==> config.mk <==
export PLATFORM = asap7
export DESIGN_NAME = axil_master_queued
export DESIGN_NICKNAME = d
export VERILOG_FILES = /design/src/rtl/axil_master_queued.sv
export SDC_FILE = /design/constraint.sdc
export NUM_CORES = 1
export LEC_CHECK = 0
export BUFFER_PORTS_ARGS = -buffer_cell BUFx4_ASAP7_75t_R
export CORE_MARGIN = 1
export CORE_UTILIZATION = 40
export CORNER = BC
export CTS_CLUSTER_DIAMETER = 15
export DETAILED_ROUTE_END_ITERATION = 7
export GPL_TIMING_DRIVEN = 0
export PLACE_DENSITY = 0.66
export REMOVE_ABC_BUFFERS = 1
export SLEW_MARGIN = 25
export SYNTH_ARGS = -nofsm -noshare
export SYNTH_HDL_FRONTEND = slang
export SYNTH_SLANG_ARGS = --single-unit
==> constraint.sdc <==
# times in ps, capacitances in fF
create_clock -name aclk -period 318 [get_ports aclk]
set_input_delay 15.9 -clock aclk [delete_from_list [all_inputs] [get_ports aclk]]
set_output_delay 15.9 -clock aclk [all_outputs]
set_load 1 [all_outputs]
==> src/rtl/axil_master_queued.sv <==
// AXI4-Lite master with independent write/read command queues. Each direction issues one
// transaction at a time, returns a done pulse, and flags responses that exceed TIMEOUT cycles.
module axil_master_queued #(
  parameter int unsigned AXI_DATA_WIDTH = 32,
  parameter int unsigned AXI_ADDR_WIDTH = 32,
  parameter int unsigned FIFO_DEPTH     = 4,
  parameter int unsigned TIMEOUT        = 1024,
  localparam int unsigned LW            = $clog2(FIFO_DEPTH) + 1,
  localparam int unsigned SW            = AXI_DATA_WIDTH / 8
) (
  input  logic                      aclk,
  input  logic                      areset,
  // Write command side
  input  logic                      wr_valid,
  output logic                      wr_ready,
  input  logic [AXI_ADDR_WIDTH-1:0] wr_addr,
  input  logic [AXI_DATA_WIDTH-1:0] wr_data,
  input  logic [SW-1:0]             wr_strb,
  output logic                      wr_done,
  output logic [1:0]                wr_error,
  output logic                      wr_timeout,
  output logic [LW-1:0]             wr_level,
  // Read command side
  input  logic                      rd_valid,
  output logic                      rd_ready,
  input  logic [AXI_ADDR_WIDTH-1:0] rd_addr,
  output logic [AXI_DATA_WIDTH-1:0] rd_data,
  output logic                      rd_done,
  output logic [1:0]                rd_error,
  output logic                      rd_timeout,
  output logic [LW-1:0]             rd_level,
  // AXI-Lite master
  output logic [AXI_ADDR_WIDTH-1:0] m_axil_awaddr,
  output logic                      m_axil_awvalid,
  input  logic                      m_axil_awready,
  output logic [AXI_DATA_WIDTH-1:0] m_axil_wdata,
  output logic [SW-1:0]             m_axil_wstrb,
  output logic                      m_axil_wvalid,
  input  logic                      m_axil_wready,
  input  logic [1:0]                m_axil_bresp,
  input  logic                      m_axil_bvalid,
  output logic                      m_axil_bready,
  output logic [AXI_ADDR_WIDTH-1:0] m_axil_araddr,
  output logic                      m_axil_arvalid,
  input  logic                      m_axil_arready,
  input  logic [AXI_DATA_WIDTH-1:0] m_axil_rdata,
  input  logic [1:0]                m_axil_rresp,
  input  logic                      m_axil_rvalid,
  output logic                      m_axil_rready
);

  localparam int unsigned PW  = $clog2(FIFO_DEPTH);
  localparam int unsigned WEW = AXI_ADDR_WIDTH + AXI_DATA_WIDTH + SW;
  localparam int unsigned TW  = (TIMEOUT > 1) ? $clog2(TIMEOUT + 1) : 1;
  localparam bit          TO_EN   = (TIMEOUT != 0);
  localparam logic [TW-1:0] TO_MAX  = TW'(TIMEOUT);
  localparam logic [TW-1:0] TO_LAST = TW'(TIMEOUT - 1);

  typedef enum logic [1:0] {WIdle, WIssue, WResp} wr_state_e;
  typedef enum logic [1:0] {RIdle, RIssue, RResp} rd_state_e;

  // ---------------------------------------------------------------- write queue
  logic [WEW-1:0] wq_mem [FIFO_DEPTH];
  logic [PW-1:0]  wq_wptr_q, wq_rptr_q;
  logic [LW-1:0]  wq_level_q;
  logic           wq_push, wq_pop, wq_empty;
  logic [WEW-1:0] wq_head;

  assign wr_ready = (wq_level_q != LW'(FIFO_DEPTH));
  assign wq_empty = (wq_level_q == '0);
  assign wq_push  = wr_valid && wr_ready;
  assign wq_head  = wq_mem[wq_rptr_q];
  assign wr_level = wq_level_q;

  always_ff @(posedge aclk) begin
    if (wq_push) wq_mem[wq_wptr_q] <= {wr_addr, wr_data, wr_strb};
  end

  always_ff @(posedge aclk) begin
    if (areset) begin
      wq_wptr_q  <= '0;
      wq_rptr_q  <= '0;
      wq_level_q <= '0;
    end else begin
      if (wq_push) wq_wptr_q <= wq_wptr_q + PW'(1);
      if (wq_pop)  wq_rptr_q <= wq_rptr_q + PW'(1);
      if (wq_push && !wq_pop)      wq_level_q <= wq_level_q + LW'(1);
      else if (!wq_push && wq_pop) wq_level_q <= wq_level_q - LW'(1);
    end
  end

  // ---------------------------------------------------------------- read queue
  logic [AXI_ADDR_WIDTH-1:0] rq_mem [FIFO_DEPTH];
  logic [PW-1:0]             rq_wptr_q, rq_rptr_q;
  logic [LW-1:0]             rq_level_q;
  logic                      rq_push, rq_pop, rq_empty;

  assign rd_ready = (rq_level_q != LW'(FIFO_DEPTH));
  assign rq_empty = (rq_level_q == '0);
  assign rq_push  = rd_valid && rd_ready;
  assign rd_level = rq_level_q;

  always_ff @(posedge aclk) begin
    if (rq_push) rq_mem[rq_wptr_q] <= rd_addr;
  end

  always_ff @(posedge aclk) begin
    if (areset) begin
      rq_wptr_q  <= '0;
      rq_rptr_q  <= '0;
      rq_level_q <= '0;
    end else begin
      if (rq_push) rq_wptr_q <= rq_wptr_q + PW'(1);
      if (rq_pop)  rq_rptr_q <= rq_rptr_q + PW'(1);
      if (rq_push && !rq_pop)      rq_level_q <= rq_level_q + LW'(1);
      else if (!rq_push && rq_pop) rq_level_q <= rq_level_q - LW'(1);
    end
  end

  // ---------------------------------------------------------------- write FSM
  wr_state_e                 wr_state_q, wr_state_d;
  logic                      awvalid_q, awvalid_d, wvalid_q, wvalid_d;
  logic [AXI_ADDR_WIDTH-1:0] awaddr_q, awaddr_d;
  logic [AXI_DATA_WIDTH-1:0] wdata_q, wdata_d;
  logic [SW-1:0]             wstrb_q, wstrb_d;
  logic                      wr_done_q, wr_done_d, wr_timeout_q, wr_tinc;
  logic [1:0]                wr_error_q, wr_error_d;
  logic [TW-1:0]             wr_tcnt_q;

  always_comb begin
    wr_state_d = wr_state_q;
    awvalid_d  = awvalid_q;
    wvalid_d   = wvalid_q;
    awaddr_d   = awaddr_q;
    wdata_d    = wdata_q;
    wstrb_d    = wstrb_q;
    wr_done_d  = 1'b0;
    wr_error_d = wr_error_q;
    wq_pop     = 1'b0;
    unique case (wr_state_q)
      WIdle: begin
        if (!wq_empty) begin
          wq_pop                       = 1'b1;
          {awaddr_d, wdata_d, wstrb_d} = wq_head;
          awvalid_d                    = 1'b1;
          wvalid_d                     = 1'b1;
          wr_state_d                   = WIssue;
        end
      end
      WIssue: begin
        // AW and W retire independently; move on once both are gone.
        if (m_axil_awready) awvalid_d = 1'b0;
        if (m_axil_wready)  wvalid_d  = 1'b0;
        if (!awvalid_d && !wvalid_d) wr_state_d = WResp;
      end
      WResp: begin
        if (m_axil_bvalid) begin
          wr_error_d = m_axil_bresp;
          wr_done_d  = 1'b1;
          wr_state_d = WIdle;
        end
      end
      default: wr_state_d = WIdle;
    endcase
  end

  assign wr_tinc = TO_EN && (wr_state_q != WIdle) && (wr_tcnt_q != TO_MAX);

  always_ff @(posedge aclk) begin
    if (areset) begin
      wr_state_q   <= WIdle;
      awvalid_q    <= 1'b0;
      wvalid_q     <= 1'b0;
      awaddr_q     <= '0;
      wdata_q      <= '0;
      wstrb_q      <= '0;
      wr_done_q    <= 1'b0;
      wr_error_q   <= '0;
      wr_tcnt_q    <= '0;
      wr_timeout_q <= 1'b0;
    end else begin
      wr_state_q   <= wr_state_d;
      awvalid_q    <= awvalid_d;
      wvalid_q     <= wvalid_d;
      awaddr_q     <= awaddr_d;
      wdata_q      <= wdata_d;
      wstrb_q      <= wstrb_d;
      wr_done_q    <= wr_done_d;
      wr_error_q   <= wr_error_d;
      if (wq_pop)       wr_tcnt_q <= '0;
      else if (wr_tinc) wr_tcnt_q <= wr_tcnt_q + TW'(1);
      wr_timeout_q <= wr_tinc && (wr_tcnt_q == TO_LAST);
    end
  end

  assign m_axil_awaddr  = awaddr_q;
  assign m_axil_awvalid = awvalid_q;
  assign m_axil_wdata   = wdata_q;
  assign m_axil_wstrb   = wstrb_q;
  assign m_axil_wvalid  = wvalid_q;
  assign m_axil_bready  = (wr_state_q == WResp);
  assign wr_done        = wr_done_q;
  assign wr_error       = wr_error_q;
  assign wr_timeout     = wr_timeout_q;

  // ---------------------------------------------------------------- read FSM
  rd_state_e                 rd_state_q, rd_state_d;
  logic                      arvalid_q, arvalid_d;
  logic [AXI_ADDR_WIDTH-1:0] araddr_q, araddr_d;
  logic [AXI_DATA_WIDTH-1:0] rd_data_q, rd_data_d;
  logic                      rd_done_q, rd_done_d, rd_timeout_q, rd_tinc;
  logic [1:0]                rd_error_q, rd_error_d;
  logic [TW-1:0]             rd_tcnt_q;

  always_comb begin
    rd_state_d = rd_state_q;
    arvalid_d  = arvalid_q;
    araddr_d   = araddr_q;
    rd_data_d  = rd_data_q;
    rd_error_d = rd_error_q;
    rd_done_d  = 1'b0;
    rq_pop     = 1'b0;
    unique case (rd_state_q)
      RIdle: begin
        if (!rq_empty) begin
          rq_pop     = 1'b1;
          araddr_d   = rq_mem[rq_rptr_q];
          arvalid_d  = 1'b1;
          rd_state_d = RIssue;
        end
      end
      RIssue: begin
        if (m_axil_arready) begin
          arvalid_d  = 1'b0;
          rd_state_d = RResp;
        end
      end
      RResp: begin
        if (m_axil_rvalid) begin
          rd_data_d  = m_axil_rdata;
          rd_error_d = m_axil_rresp;
          rd_done_d  = 1'b1;
          rd_state_d = RIdle;
        end
      end
      default: rd_state_d = RIdle;
    endcase
  end

  assign rd_tinc = TO_EN && (rd_state_q != RIdle) && (rd_tcnt_q != TO_MAX);

  always_ff @(posedge aclk) begin
    if (areset) begin
      rd_state_q   <= RIdle;
      arvalid_q    <= 1'b0;
      araddr_q     <= '0;
      rd_data_q    <= '0;
      rd_error_q   <= '0;
      rd_done_q    <= 1'b0;
      rd_tcnt_q    <= '0;
      rd_timeout_q <= 1'b0;
    end else begin
      rd_state_q   <= rd_state_d;
      arvalid_q    <= arvalid_d;
      araddr_q     <= araddr_d;
      rd_data_q    <= rd_data_d;
      rd_error_q   <= rd_error_d;
      rd_done_q    <= rd_done_d;
      if (rq_pop)       rd_tcnt_q <= '0;
      else if (rd_tinc) rd_tcnt_q <= rd_tcnt_q + TW'(1);
      rd_timeout_q <= rd_tinc && (rd_tcnt_q == TO_LAST);
    end
  end

  assign m_axil_araddr  = araddr_q;
  assign m_axil_arvalid = arvalid_q;
  assign m_axil_rready  = (rd_state_q == RResp);
  assign rd_data        = rd_data_q;
  assign rd_error       = rd_error_q;
  assign rd_done        = rd_done_q;
  assign rd_timeout     = rd_timeout_q;

endmodule
---- Word level (Yosys, flattened, before mapping) ----
Memories as Yosys holds them, arrays and structs flattened. A register that Yosys moved wholly into a read port is not among the register bits.
Cells that the tools add are included.
cells by class
  mux-type cells .......................... 32
  equal/unequal tests ..................... 16
  add/sub/neg operators ................... 10
  bitwise logic cells ..................... 4
  reductions and logical operators ........ 39
operators with widths
  kind                     count
  $add A11 B1 Y11 const B  2
  $eq A11 B10 Y1 const B   2
  $ne A11 B11 Y1 const B   2
  $mux W1                  17
  $mux W2                  6
  $mux W3                  4
  $ne A2 B2 Y1 const B     6
  $pmux W2 S3              2
  $reduce_bool A2 Y1       6
  $logic_and A1 B1 Y1      11
  $reduce_and A2 Y1        5
  $reduce_and A3 Y1        3
  $add A2 B1 Y2 const B    4
  $reduce_or A2 Y1         4
  $add A3 B1 Y3 const B    2
  $logic_not A1 Y1         6
  $logic_not A3 Y1         2
  $ne A3 B3 Y1 const B     2
  $pmux W1 S2              3
  $sub A3 B1 Y3 const B    2
  $eq A2 B1 Y1 const B     2
  $eq A2 B2 Y1 const B     2
  $logic_not A2 Y1         2
  $not A1 Y1               4
storage, ports and cells
  bits in writable memories ............... 400
  word-level logic and storage cells ...... 123
  memories ................................ 2
  register bits ........................... 83
  output and inout bits ................... 153
memories
  memory  depth  width  rd ports  clocked after memory_dff  wr ports  line  text
  wq_mem  4      68     1         1                         1         63    logic [WEW-1:0] wq_mem [FIFO_DEPTH];
  rq_mem  4      32     1         1                         1         93    logic [AXI_ADDR_WIDTH-1:0] rq_mem [FIFO_DEPTH];

---- Logic depth before layout (Yosys ltp) ----
Gate-level depths: netlist of the first run.
  word-level depth ........................ 6
  gate-level depth with buffers ........... 10
  mapped depth without buffers ............ 8

---- Least setup slack after synthesis of the first run ----
No wires, ideal clock.
  path kind ............................... register to register
  start point ............................. reg wq_level_q[1] (netlist: wr_level[1])
  end point ............................... reg wq_level_q[2] (netlist: wr_level[2])
  period minus slack after synthesis ...... 234.0 ps
  arrival ................................. 220.0 ps
  path buffers ............................ 1
  path slack .............................. 84.0 ps
  stages on the path, launching flop included .. 10
  path through ............................ DFFHQNx1 > NAND3x2 > NAND2x2 > BUFx2 > AND2x2 > FAx1 > INVx1 > AND3x1 > OR3x1 > AOI21x1
on the way
  cells in the longest elaborated chain, start to end .. 6
  elaborated cells on any way between the ends .. 14
RTL lines
  what                                                   line  text
  start, declared                                        65    logic [LW-1:0] wq_level_q;
  start signal, assigned                                 87    if (wq_push && !wq_pop) wq_level_q <= wq_level_q + LW'(1);
  start signal, assigned                                 88    else if (!wq_push && wq_pop) wq_level_q <= wq_level_q - LW'(1);
  branches (longest 6 deep; another with $sub A3 B1 Y3)  n/a
Parallel ways; which one is timed is not known. The select of a mux whose other input is x is not followed.
A chain may end at the register's enable or synchronous reset.

---- Worst setup path in the final report of the first run ----
  start point ............................. reg wq_level_q[0] (netlist: wr_level[0])
  end point ............................... mem wq_mem[2][53] in the netlist's numbering
on the way
  cells in the longest elaborated chain, start to end .. 4
RTL lines
  what                           line  text
  $ne A3 B3 Y1                   69    assign wr_ready = (wq_level_q != LW'(FIFO_DEPTH));
  $logic_and A1 B1 Y1            71    assign wq_push = wr_valid && wr_ready;
  $mux W1                        76    if (wq_push) wq_mem[wq_wptr_q] <= {wr_addr, wr_data, wr_strb};
  $mux W1 (not written as such)  76
  end, declared                  63
No other way between the ends.

==> run metrics, run 1 <==
status finished, final reports clean; Max FO, Critical Path between 50 and 60; Residual DRC 0; fill count roughly 4.5k; R2R Path End wq_mem[2][53]; GRT Total Usage 0.0915; share of cells above drive strength 1 0.443; Final nets between 3k and 4k; Clock transition at path regs approximately 15 ps; TritonCTS clock tree done; Port Buffers roughly 300; vias per cell 6.76; Setup Viol. Count Final 0; worst skew pair latency roughly 80 ps; DR vias roughly 27k; IO Pins roughly 300; Synth Register Bits just under 600; largest net degree at the start of global routing 73; final std cells w/o fill around 4k; Starting Density 0.402; WP data required a little under 400 ps; gr ovfl total 0; Max Cap Viol 0; fmax around 3.2 GHz; Reg2Reg Depth 7; WL/cell just over 2 µm; mapped cell area 369 µm²; FF-to-FF Start wr_level[0]; Worst Hold Class primary input to flop; register area share after synthesis 0.461; WHS around 5.6 ps; share of the synthesized area in the top cell type 0.461; Seq. cell area around 170 µm²; first-pass iteration count of the detailed router 4; Area Overhead vs Synth 26.1%; Antenna Violating Nets Remaining 0; Data arrival, critical path about 390 ps; Slew HR 0.333; CP Launch Type flop; clock tree buffer depth 3; Leakage Power ~0.30 µW; Post-DP HPWL about 4.7 mm; final worst path period need roughly 310 ps; DR iter-0 viols about 520; Hold Vio Cnt, Final 0; total CTS buffers 31; Synth area leaders DFFHQNx1 (46%), AO21x1 (8.3%), NOR2x1 (8.0%); CP Capture Type flop; Final Max Slew Viols 0; final cycle utilization of the critical path 0.990; Syn Inst Count approximately 2.8k; reg-to-reg slack, setup slightly above 3 ps; Synth Warn # 1; placer's final routability congestion estimate approximately 0.53; vias in the first global route approximately 25k; die height 32.4 µm; Worst Hold Depth 5; kind of critical path flop to flop; fraction of registers with async set/reset 0; die width 32.4 µm; clock skew 7.58 ps; Hold Path Sink rd_level[2]; root buffer cell BUFx8; clk sinks about 580; Power, Total between 10000 and 15000 µW; top_reg_cell synth DFFHQNx1; origin of the worst min-delay path rd_valid; Antenna Cells 0; unrepaired setup endpoints after global routing false; WL final between 8 and 9 mm; post-synthesis cell type count 35; full die area 1050 µm²; slew at the pin with the worst max-slew slack between 200 and 250 ps; footprint of the multi-input gates roughly 160 µm²; Inst Count DP between 3k and 4k; first-pass GRT wire length approximately 13 mm; leading area contributor after synthesis DFFHQNx1; core area approximately 920 µm²; maximum vdd drop a little under 10 mV; ratio of total power to cell area approximately 29000 nW/µm²; H-tree Lvls 1; Mapped Avg Cell Area between 0.1 and 0.15 µm²; FP Rows between 100 and 150
-- layout make-up --
cell class / instances / share of cell area
clock buffers: 43 / 0.0281
clock inverters: 14 / 0.00479
flip-flops and latches: 583 / 0.365
repair buffers: 1042 / 0.201
inverters: 322 / 0.0304
multi-input cells: 1704 / 0.353
well taps: 281 / 0.0176
-- what timing repair did --
action                                 CTS  global route
endpoints found under the hold margin  456            47
resized for setup                        1             1
setup buffers                            0             1
hold buffers                           656            48
setup endpoints to repair               52            19
pin swaps                                0             1
gates cloned                             1             1
-- registers in the layout, indices dropped and copies added, names as in the netlist, 11 cells and up --
register,count
rd_tcnt_q,11
wr_tcnt_q,11
rq_mem,128
rd_data,32
m_axil_awaddr,32
m_axil_wdata,32
m_axil_araddr,32
wq_mem,272
-- routing by layer --
metal	vias to the layer above	GRT usage	part of all wire	wire length [µm]
M1	11027	-	-	-
M2	14501	0.215	0.41	3400
M3	1167	0.191	0.48	3980
M4	258	0.0180	0.072	594
M5	0	0.0198	0.036	299
M6	0	0	0	0
M7	-	0	0	0
-- cells in the mapped netlist, types with 10 or more instances --
master	instances
AND2x2	45
AO21x2	120
INVx1	320
AND4x1	72
OA211x2	222
NOR2x1	339
OAI21x1	10
OR3x1	62
DFFHQNx1	583
NAND2x1	263
BUFx2	145
BUFx12f	15
BUFx3	17
AND3x1	46
BUFx6f	34
AO21x1	350
AOI211x1	15
OA21x2	112
-- how the worst max path moves through the flow --
stage,startpoint,end,slack [ps],cells past startpoint
floorplan,wq_rptr_q[1],m_axil_awaddr[0],-405,4
global placement,wq_rptr_q[1],m_axil_wstrb[1],-663,4
detailed placement,wr_level[1],wq_mem[2][49],-23,7
CTS,wr_level[1],wq_mem[2][34],4,7
global route,wr_level[0],wq_mem[2][59],2,7
finish,wr_level[0],wq_mem[2][53],3,7
-- cells by family after synthesis --
logic type	after synthesis	share of synthesized area
AOI/OAI and AO/OA	841	0.232
xor gates and xnor gates	12	0.00521
adders and majority gates	1	0.000553
buffers and inverters	537	0.0963
DFF	583	0.461
and+or+nand+nor	848	0.206
-- per-stage QoR --
step                      setup slack, ps  TNS [ps]  area, µm²   util
after floorplan                      -405    -73901        348      -
after global placement               -663   -142726        386  0.421
after detailed placement            -23.2      -832        397  0.433
after CTS                            3.51         0        460  0.501
after global routing                 2.33         0        466  0.507
final                                3.09         0        466  0.507
-- worst max-delay path, stage by stage, from the launching register on --
cell      delay [ps]
DFFHQNx1          59
NAND2x2           24
OA21x2            50
AND3x4            45
BUFx16f           29
BUFx16f           24
NOR2x1            16
AO21x2            20
-- layout by cell type (no fill, tap or decap), types with 3 or more instances in the layout --
cell type | Yosys | final
NAND2x1 | 263 | 263
DFFHQNx1 | 583 | 578
INVx1 | 320 | 319
AND3x2 | 1 | 5
AOI21x1 | 9 | 9
BUFx16f | 0 | 60
OR2x2 | 8 | 8
BUFx6f | 34 | 5
BUFx24 | 0 | 6
BUFx2 | 145 | 706
AO21x2 | 120 | 120
OA211x2 | 222 | 222
AND2x2 | 45 | 45
OA21x2 | 112 | 113
NOR2x1 | 339 | 339
OR3x1 | 62 | 61
BUFx8 | 0 | 3
AND3x4 | 0 | 3
XNOR2x2 | 9 | 9
BUFx4 | 0 | 297
XOR2x2 | 3 | 3
AND2x4 | 3 | 3
INVx5 | 0 | 3
INVx3 | 0 | 7
AND4x1 | 72 | 72
AND3x1 | 46 | 40
OAI21x1 | 10 | 10
BUFx12 | 0 | 5
AOI211x1 | 15 | 15
AO21x1 | 350 | 350
DFFHQNx3 | 0 | 3
-- power breakdown --
part | switching (µW) | internal (µW)
clock | 1050 | 1220
sequential | 815 | 4800
combinational | 2340 | 3230
total | 4210 | 9260
(Power assumes the default switching activity.)
==> run 2: changes to the inputs <==
--- a/config.mk
+++ b/config.mk
@@ -14,3 +14,3 @@
 export GPL_TIMING_DRIVEN = 0
-export PLACE_DENSITY = 0.66
+export PLACE_DENSITY_LB_ADDON = 0.2
 export REMOVE_ABC_BUFFERS = 1
--- a/constraint.sdc
+++ b/constraint.sdc
@@ -4,2 +4,2 @@
 set_output_delay 15.9 -clock aclk [all_outputs]
-set_load 1 [all_outputs]
+set_load 10 [all_outputs]
==> run 2 against run 1 <==
Worst setup slack worse by 2.4 ps; critical path type unchanged; count of clock-buffer cells in the layout rose by 5; sequential power hardly changed; critical endpoint is now wq_mem[2][44]; hold slack lost 1.6 ps; via count rose by 3.0%.
==> run metrics, run 2 (synthesized netlist as in run 1, its figures left out) <==
WP data required 392 ps (+2 ps); CP Capture Type flop; maximum vdd drop 11.8 mV (+22%); origin of the worst min-delay path wr_data[11]; total CTS buffers 31 (unchanged); Max stage delay cell, worst path DFFHQNx1; Power, Total 14300 µW (+5.9%); Worst Hold Depth 6 (+1); vias per cell 6.91 (+2.3%); die width 32.4 µm (unchanged); root buffer cell BUFx8; kind of critical path flop to flop; M4 WL 669 µm (+13%); unrepaired setup endpoints after global routing false; Hold Vio Cnt, Final 0 (unchanged); Max Cap Viol 0 (unchanged); Starting Density 0.402 (unchanged); worst skew pair latency 84 ps (+5 ps); fmax 3.15 GHz (-0.76%); WL/cell 2.17 µm (+4.7%); CP Launch Type flop; placer's final routability congestion estimate 0.530 (-0.28%); most used cell, CP BUFx16f; Max FO, Critical Path 51 (-7.3%); final cycle utilization of the critical path 0.998 (+0.00763); FF-to-FF Start wr_level[2]; Area Overhead vs Synth 26.5%; WHS 4.04 ps (-1.57 ps); vias in the first global route 26.5k (+5.1%); share of cells above drive strength 1 0.447 (+0.00415); Slew HR 0.308 (-0.0243); Final Max Slew Viols 0 (unchanged); Residual DRC 0 (unchanged); worst path cell trace OA21x2 > BUFx3 > AND3x4 > BUFx16f > BUFx16f > NOR2x1 > AO21x2; M3 GRT Util 0.202 (+0.0108); FP Rows 112 (unchanged); CP max stage delay 77 ps (+18 ps); clock skew 12.4 ps (+4.80 ps); DR iter-0 viols 409 (-22%); IO Pins 298 (unchanged); Reg2Reg Depth 7 (unchanged); H-tree Lvls 1 (unchanged); TritonCTS clock tree done; Clock transition at path regs 19 ps (+3 ps); grt peak-use layer M2; Inst Count DP 3227 (+0.25%); Top Registers wq_mem (272), rq_mem (128); Worst Hold Class primary input to flop; status finished, final reports clean; ratio of total power to cell area 30600 nW/µm² (+5.7%); Top reg by flops wq_mem; Post-DP HPWL 5.21 mm (+11%); core area 918 µm² (unchanged); final worst path period need 317 ps (+2.43 ps); R2R Path End wq_mem[2][44]; wire length on M2 3.57 mm (+4.9%); Hold Path Sink wq_mem[0][15]; WL final 8.72 mm (+5.3%); M3 WL 4.24 mm (+6.5%); Final nets 3855 (+0.65%); clk sinks 583 (unchanged); gr ovfl total 0 (unchanged); fill count 4469 (+0.25%); first-pass iteration count of the detailed router 4 (unchanged); GR Layer Usage M4 0.0179 (-0.000110); commonest non-fill, non-tap cell in the layout BUFx2; DR vias 27.8k (+3.0%); largest net degree at the start of global routing 73 (unchanged); clock tree buffer depth 3 (unchanged); most frequent cells in the layout BUFx2 (727), DFFHQNx1 (577), AO21x1 (350); M2 GRT Util 0.232 (+0.0169); full die area 1050 µm² (unchanged); GRT Total Usage 0.0969 (+0.00541); first-pass GRT wire length 13.4 mm (+5.7%); reg-to-reg slack, setup 0.7 ps (-2 ps); max reg flops 272 (unchanged); die height 32.4 µm (unchanged); Setup Viol. Count Final 0 (unchanged); Antenna Cells 0 (unchanged); final std cells w/o fill 4015 (+0.65%); Port Buffers 297 (unchanged); slew at the pin with the worst max-slew slack 221 ps (+7.79 ps); Leakage Power 0.305 µW (+0.60%); Antenna Violating Nets Remaining 0 (unchanged); Data arrival, critical path 391 ps (+5 ps)
-- run 2: cell types whose count changed in the layout (fill, tap and decap cells not counted), sizes merged --
cell     before   now
CKINVDC       4     1
INV         332   331
OA21        113   114
BUF        1085  1114
-- run 2: final cells by class --
type,instances,area [µm²],area share
clock buffers,48,13.0,0.0279
clock inverters,10,1.27,0.00272
inverters,322,14.2,0.0304
multi-input cells,1705,164,0.352
flip-flops and latches,583,170,0.364
well taps,281,8.19,0.0176
repair buffers,1066,95.8,0.205
-- run 2: how the worst max path moves through the flow --
stage / end / depth (start not counted) / startpoint / slack (ps)
2_1_floorplan: m_axil_awaddr[0] / 4 / wq_rptr_q[1] / -405
3_3_place_gp: m_axil_awaddr[0] / 4 / wq_rptr_q[1] / -682
3_5_place_dp: wq_mem[0][44] / 7 / wr_level[1] / -29
4_1_cts: wq_mem[0][43] / 8 / wr_level[0] / 6
5_1_grt: wq_mem[2][34] / 8 / wr_level[0] / 0.6
6_report: wq_mem[2][44] / 7 / wr_level[2] / 0.7
-- run 2: timing repair --
item	CTS	global route
setup buffers	0	2
cloned	3	0
gates resized for setup	1	2
pin swaps	1	0
hold buffers	658	67
hold endpoints to repair	458	61
setup endpoints to repair	116	52
-- run 2: metrics by stage --
stage	util	TNS, ps	setup WS [ps]	cell area (µm²)
6_report	0.509	0	0.663	467
5_1_grt	0.509	0	0.551	467
4_1_cts	0.503	0	5.99	462
3_5_place_dp	0.435	-1567	-28.6	399
3_3_place_gp	0.421	-147183	-682	386
2_1_floorplan	-	-73901	-405	348
-- run 2: worst max-delay path, delay by kind of cell, from the launching register on --
kind | cells | cell delay [ps]
flops | 1 | 77
buf+inv | 3 | 73
compound gates | 2 | 56
simple gates | 2 | 52
-- run 2: per-layer routing --
| metal | vias to the layer above | share of wire |
|---|---|---|
| M7 | - | 0 |
| M2 | 15185 | 0.41 |
| M5 | 0 | 0.027 |
| M4 | 240 | 0.077 |
| M6 | 0 | 0 |
| M1 | 11080 | - |
| M3 | 1256 | 0.49 |
-- run 2: power by group --
group / switching [µW] / total [µW] / internal (µW)
clock network: 1030 / 2220 / 1190
logic: 3130 / 6410 / 3280
registers: 835 / 5640 / 4800
total: 5000 / 14300 / 9270
==> run 3: changes to the inputs <==
- ABC_AREA: default -> 1
- SKIP_LAST_GASP: default -> 1
==> run 3 against run 2 <==
The run now ends with setup timing unresolved; fmax down 1.3%; final area down 1.5%; via count down 3.4%; sequential power about the same; worst setup slack worse by 4.1 ps; register-to-register slack better by 4 ps; clock skew down 4.2 ps; clock power about the same; count of clock-buffer cells in the layout up 2; synthesized cell count down 1.3%; area after synthesis down 0.78%; combinational power up 12%; critical path type is now primary input to flop.
==> run metrics, run 3 <==
WP data required 382 ps (-10 ps); Port Buffers 297 (unchanged); DR iter-0 viols 398 (-2.7%); fmax 3.11 GHz (-1.3%); ratio of total power to cell area 32800 nW/µm² (+7.3%); worst setup path startpoint areset; kind of critical path primary input to flop; Area Overhead vs Synth 25.6%; DR vias 26.8k (-3.4%); vias per cell 6.91 (about the same); fraction of registers with async set/reset 0 (unchanged); IO Pins 298 (unchanged); WL final 8.33 mm (-4.5%); Max FO, Critical Path 69 (+35%); violated checks setup timing; Slew HR 0.304 (-0.00453); TritonCTS clock tree done; CP max stage delay 56 ps (-21 ps); M3 WL 4.07 mm (-4.0%); Syn Inst Count 2784 (-1.3%); Largest delay share family, worst path buffers and inverters; post-layout util 0.509 (about the same); Antenna Violating Nets Remaining 0 (unchanged); slew at the pin with the worst max-slew slack 223 ps (+1.45 ps); Post-synth top cells DFFHQNx1 (583), AO21x1 (530), OA21x2 (369), NAND2x1 (314), NOR2x1 (265); commonest non-fill, non-tap cell in the layout BUFx2; origin of the worst min-delay path rd_addr[14]; Top reg by flops wq_mem; FP Rows 111 (-0.89%); WL/cell 2.15 µm (-1.1%); Worst Hold Class primary input to flop; Hold Vio Cnt, Final 0 (unchanged); clock tree buffer depth 3 (unchanged); Mapped Avg Cell Area 0.132 µm² (+0.57%); pre-CTS setup slack -55.8 ps (-27.2 ps); CP Capture Type flop; Max Cap Viol 0 (unchanged); final worst path period need 321 ps (+4.11 ps); gr ovfl total 0 (unchanged); core area 905 µm² (-1.4%); M4 WL 572 µm (-14%); Setup Viol. Count Final 2 (+2); mapped cell area 366 µm² (-0.78%); FF-to-FF Start wr_level[0]; Antenna Cells 0 (unchanged); clk sinks 583 (unchanged); status complete, but fails checks; footprint of the multi-input gates 171 µm² (+4.1%); Synth Register Bits 583 (unchanged); share of cells above drive strength 1 0.442 (-0.00526); Worst Path Buf+Inv 5 (+2); register area share after synthesis 0.464 (+0.00363); Synth area leaders DFFHQNx1 (46%), AO21x1 (13%), OA21x2 (10%); first-pass GRT wire length 13.0 mm (-3.0%); clock skew 8.18 ps (-4.20 ps); H-tree Lvls 2 (+1); PnR worst setup slack -3.45 ps (-4.11 ps); Highest Signal Layer M5; Post-DP HPWL 5.00 mm (-4.2%); Leakage Power 0.289 µW (-5.1%); Clock transition at path regs 16 ps (-2 ps); top_reg_cell synth DFFHQNx1; WHS 4.84 ps (+0.804 ps); Residual DRC 0 (unchanged); Starting Density 0.405 (+0.00261); Final Max Slew Viols 0 (unchanged); Top Registers wq_mem (272), rq_mem (128); post-synthesis cell type count 32 (-8.6%); Data arrival, critical path 386 ps (-6 ps); die height 32.3 µm (-0.37%); max reg flops 272 (unchanged); GRT Total Usage 0.0942 (-0.00265); full die area 1040 µm² (-0.73%); most frequent cells in the layout BUFx2 (624), DFFHQNx1 (577), AO21x1 (529); placer's final routability congestion estimate 0.532 (+0.47%); vias in the first global route 26.0k (-1.7%); CP Launch Type primary input; cell with the most instances after synthesis DFFHQNx1; maximum vdd drop 10.2 mV (-13%); Seq. cell area 170 µm² (about the same); worst skew pair latency 71 ps (-12 ps); Final nets 3723 (-3.4%); wire length on M2 3.44 mm (-3.5%); reg-to-reg slack, setup 5 ps (+4 ps); leading area contributor after synthesis DFFHQNx1; fill count 4442 (-0.60%); final cycle utilization of the critical path 1.01 (+0.0129); root buffer cell BUFx8; first-pass iteration count of the detailed router 4 (unchanged); Max stage delay cell, worst path BUFx4; Synth Warn # 1 (unchanged); total CTS buffers 34 (+9.7%); share of the synthesized area in the top cell type 0.464 (+0.00363); die width 32.3 µm (-0.37%); worst path cell trace BUFx4 > INVx4 > BUFx16f > BUFx16f > NAND2x1 > INVx1 > NAND2x1 > NOR2x1; largest net degree at the start of global routing 70 (-4.1%); unrepaired setup endpoints after global routing true
[run 3: path summary, 6_finish.rpt]
check / depth (start not counted) / end
worst max-delay path: 8 / rd_tcnt_q[9]
worst min-delay path: 5 / rq_mem[0][14]
worst max register to register: 8 / wq_mem[1][35]
worst min register to register: 1 / m_axil_awaddr[13]
[run 3: what timing repair did]
item                                    4_1_cts  5_1_grt
endpoints found under the setup margin       33       33
endpoints found under the hold margin       451        1
setup buffers                                 0        3
pin swaps                                     0        3
gates cloned                                  0        1
hold buffers                                620        1
resized for setup                             2        3
[run 3: final cells by class]
class | instances | share of cell area
clock buffers | 50 | 0.0287
inverters | 195 | 0.0190
well taps | 278 | 0.0176
flip-flops and latches | 583 | 0.370
multi-input cells | 1805 | 0.372
repair buffers | 958 | 0.190
clock inverters | 11 | 0.00320
[run 3: tightest hold or removal path, cell delays in order]
cell and delay, ps:
BUFx2 11, BUFx2 12, BUFx4 17, BUFx2 15
OA21x2 16
[run 3: kinds of logic after synthesis]
kind of cell             Yosys count  share of synthesized area
XOR/XNOR                           6                    0.00263
flip-flops                       583                      0.464
AO/OA/AOI/OAI                   1072                      0.285
buffers and inverters            397                     0.0705
AND/OR/NAND/NOR                  725                      0.177
adder cells (fa/ha/maj)            1                   0.000557
[run 3: per-layer routing]
metal,vias to the layer above,global-route usage
M2,14778,0.224
M5,0,0.0183
M3,1096,0.197
M4,213,0.0175
M6,0,0
M7,-,0
M1,10724,-
[run 3: through the flow]
stage | TNS (ps) | cell area, µm² | power [µW] | std cells
2_1_floorplan | -84501 | 349 | 11400 | 2582
3_3_place_gp | -162916 | 387 | 12200 | 3157
3_5_place_dp | -1885 | 399 | 12600 | 3192
4_1_cts | 0 | 459 | 15100 | 3873
5_1_grt | -5.14 | 460 | 15600 | 3880
6_report | -5.89 | 460 | 15100 | 3880
[run 3: power breakdown]
| part | switching (µW) | internal (µW) |
|---|---|---|
| clock | 1030 | 1180 |
| combinational | 3490 | 3710 |
| sequential | 819 | 4840 |
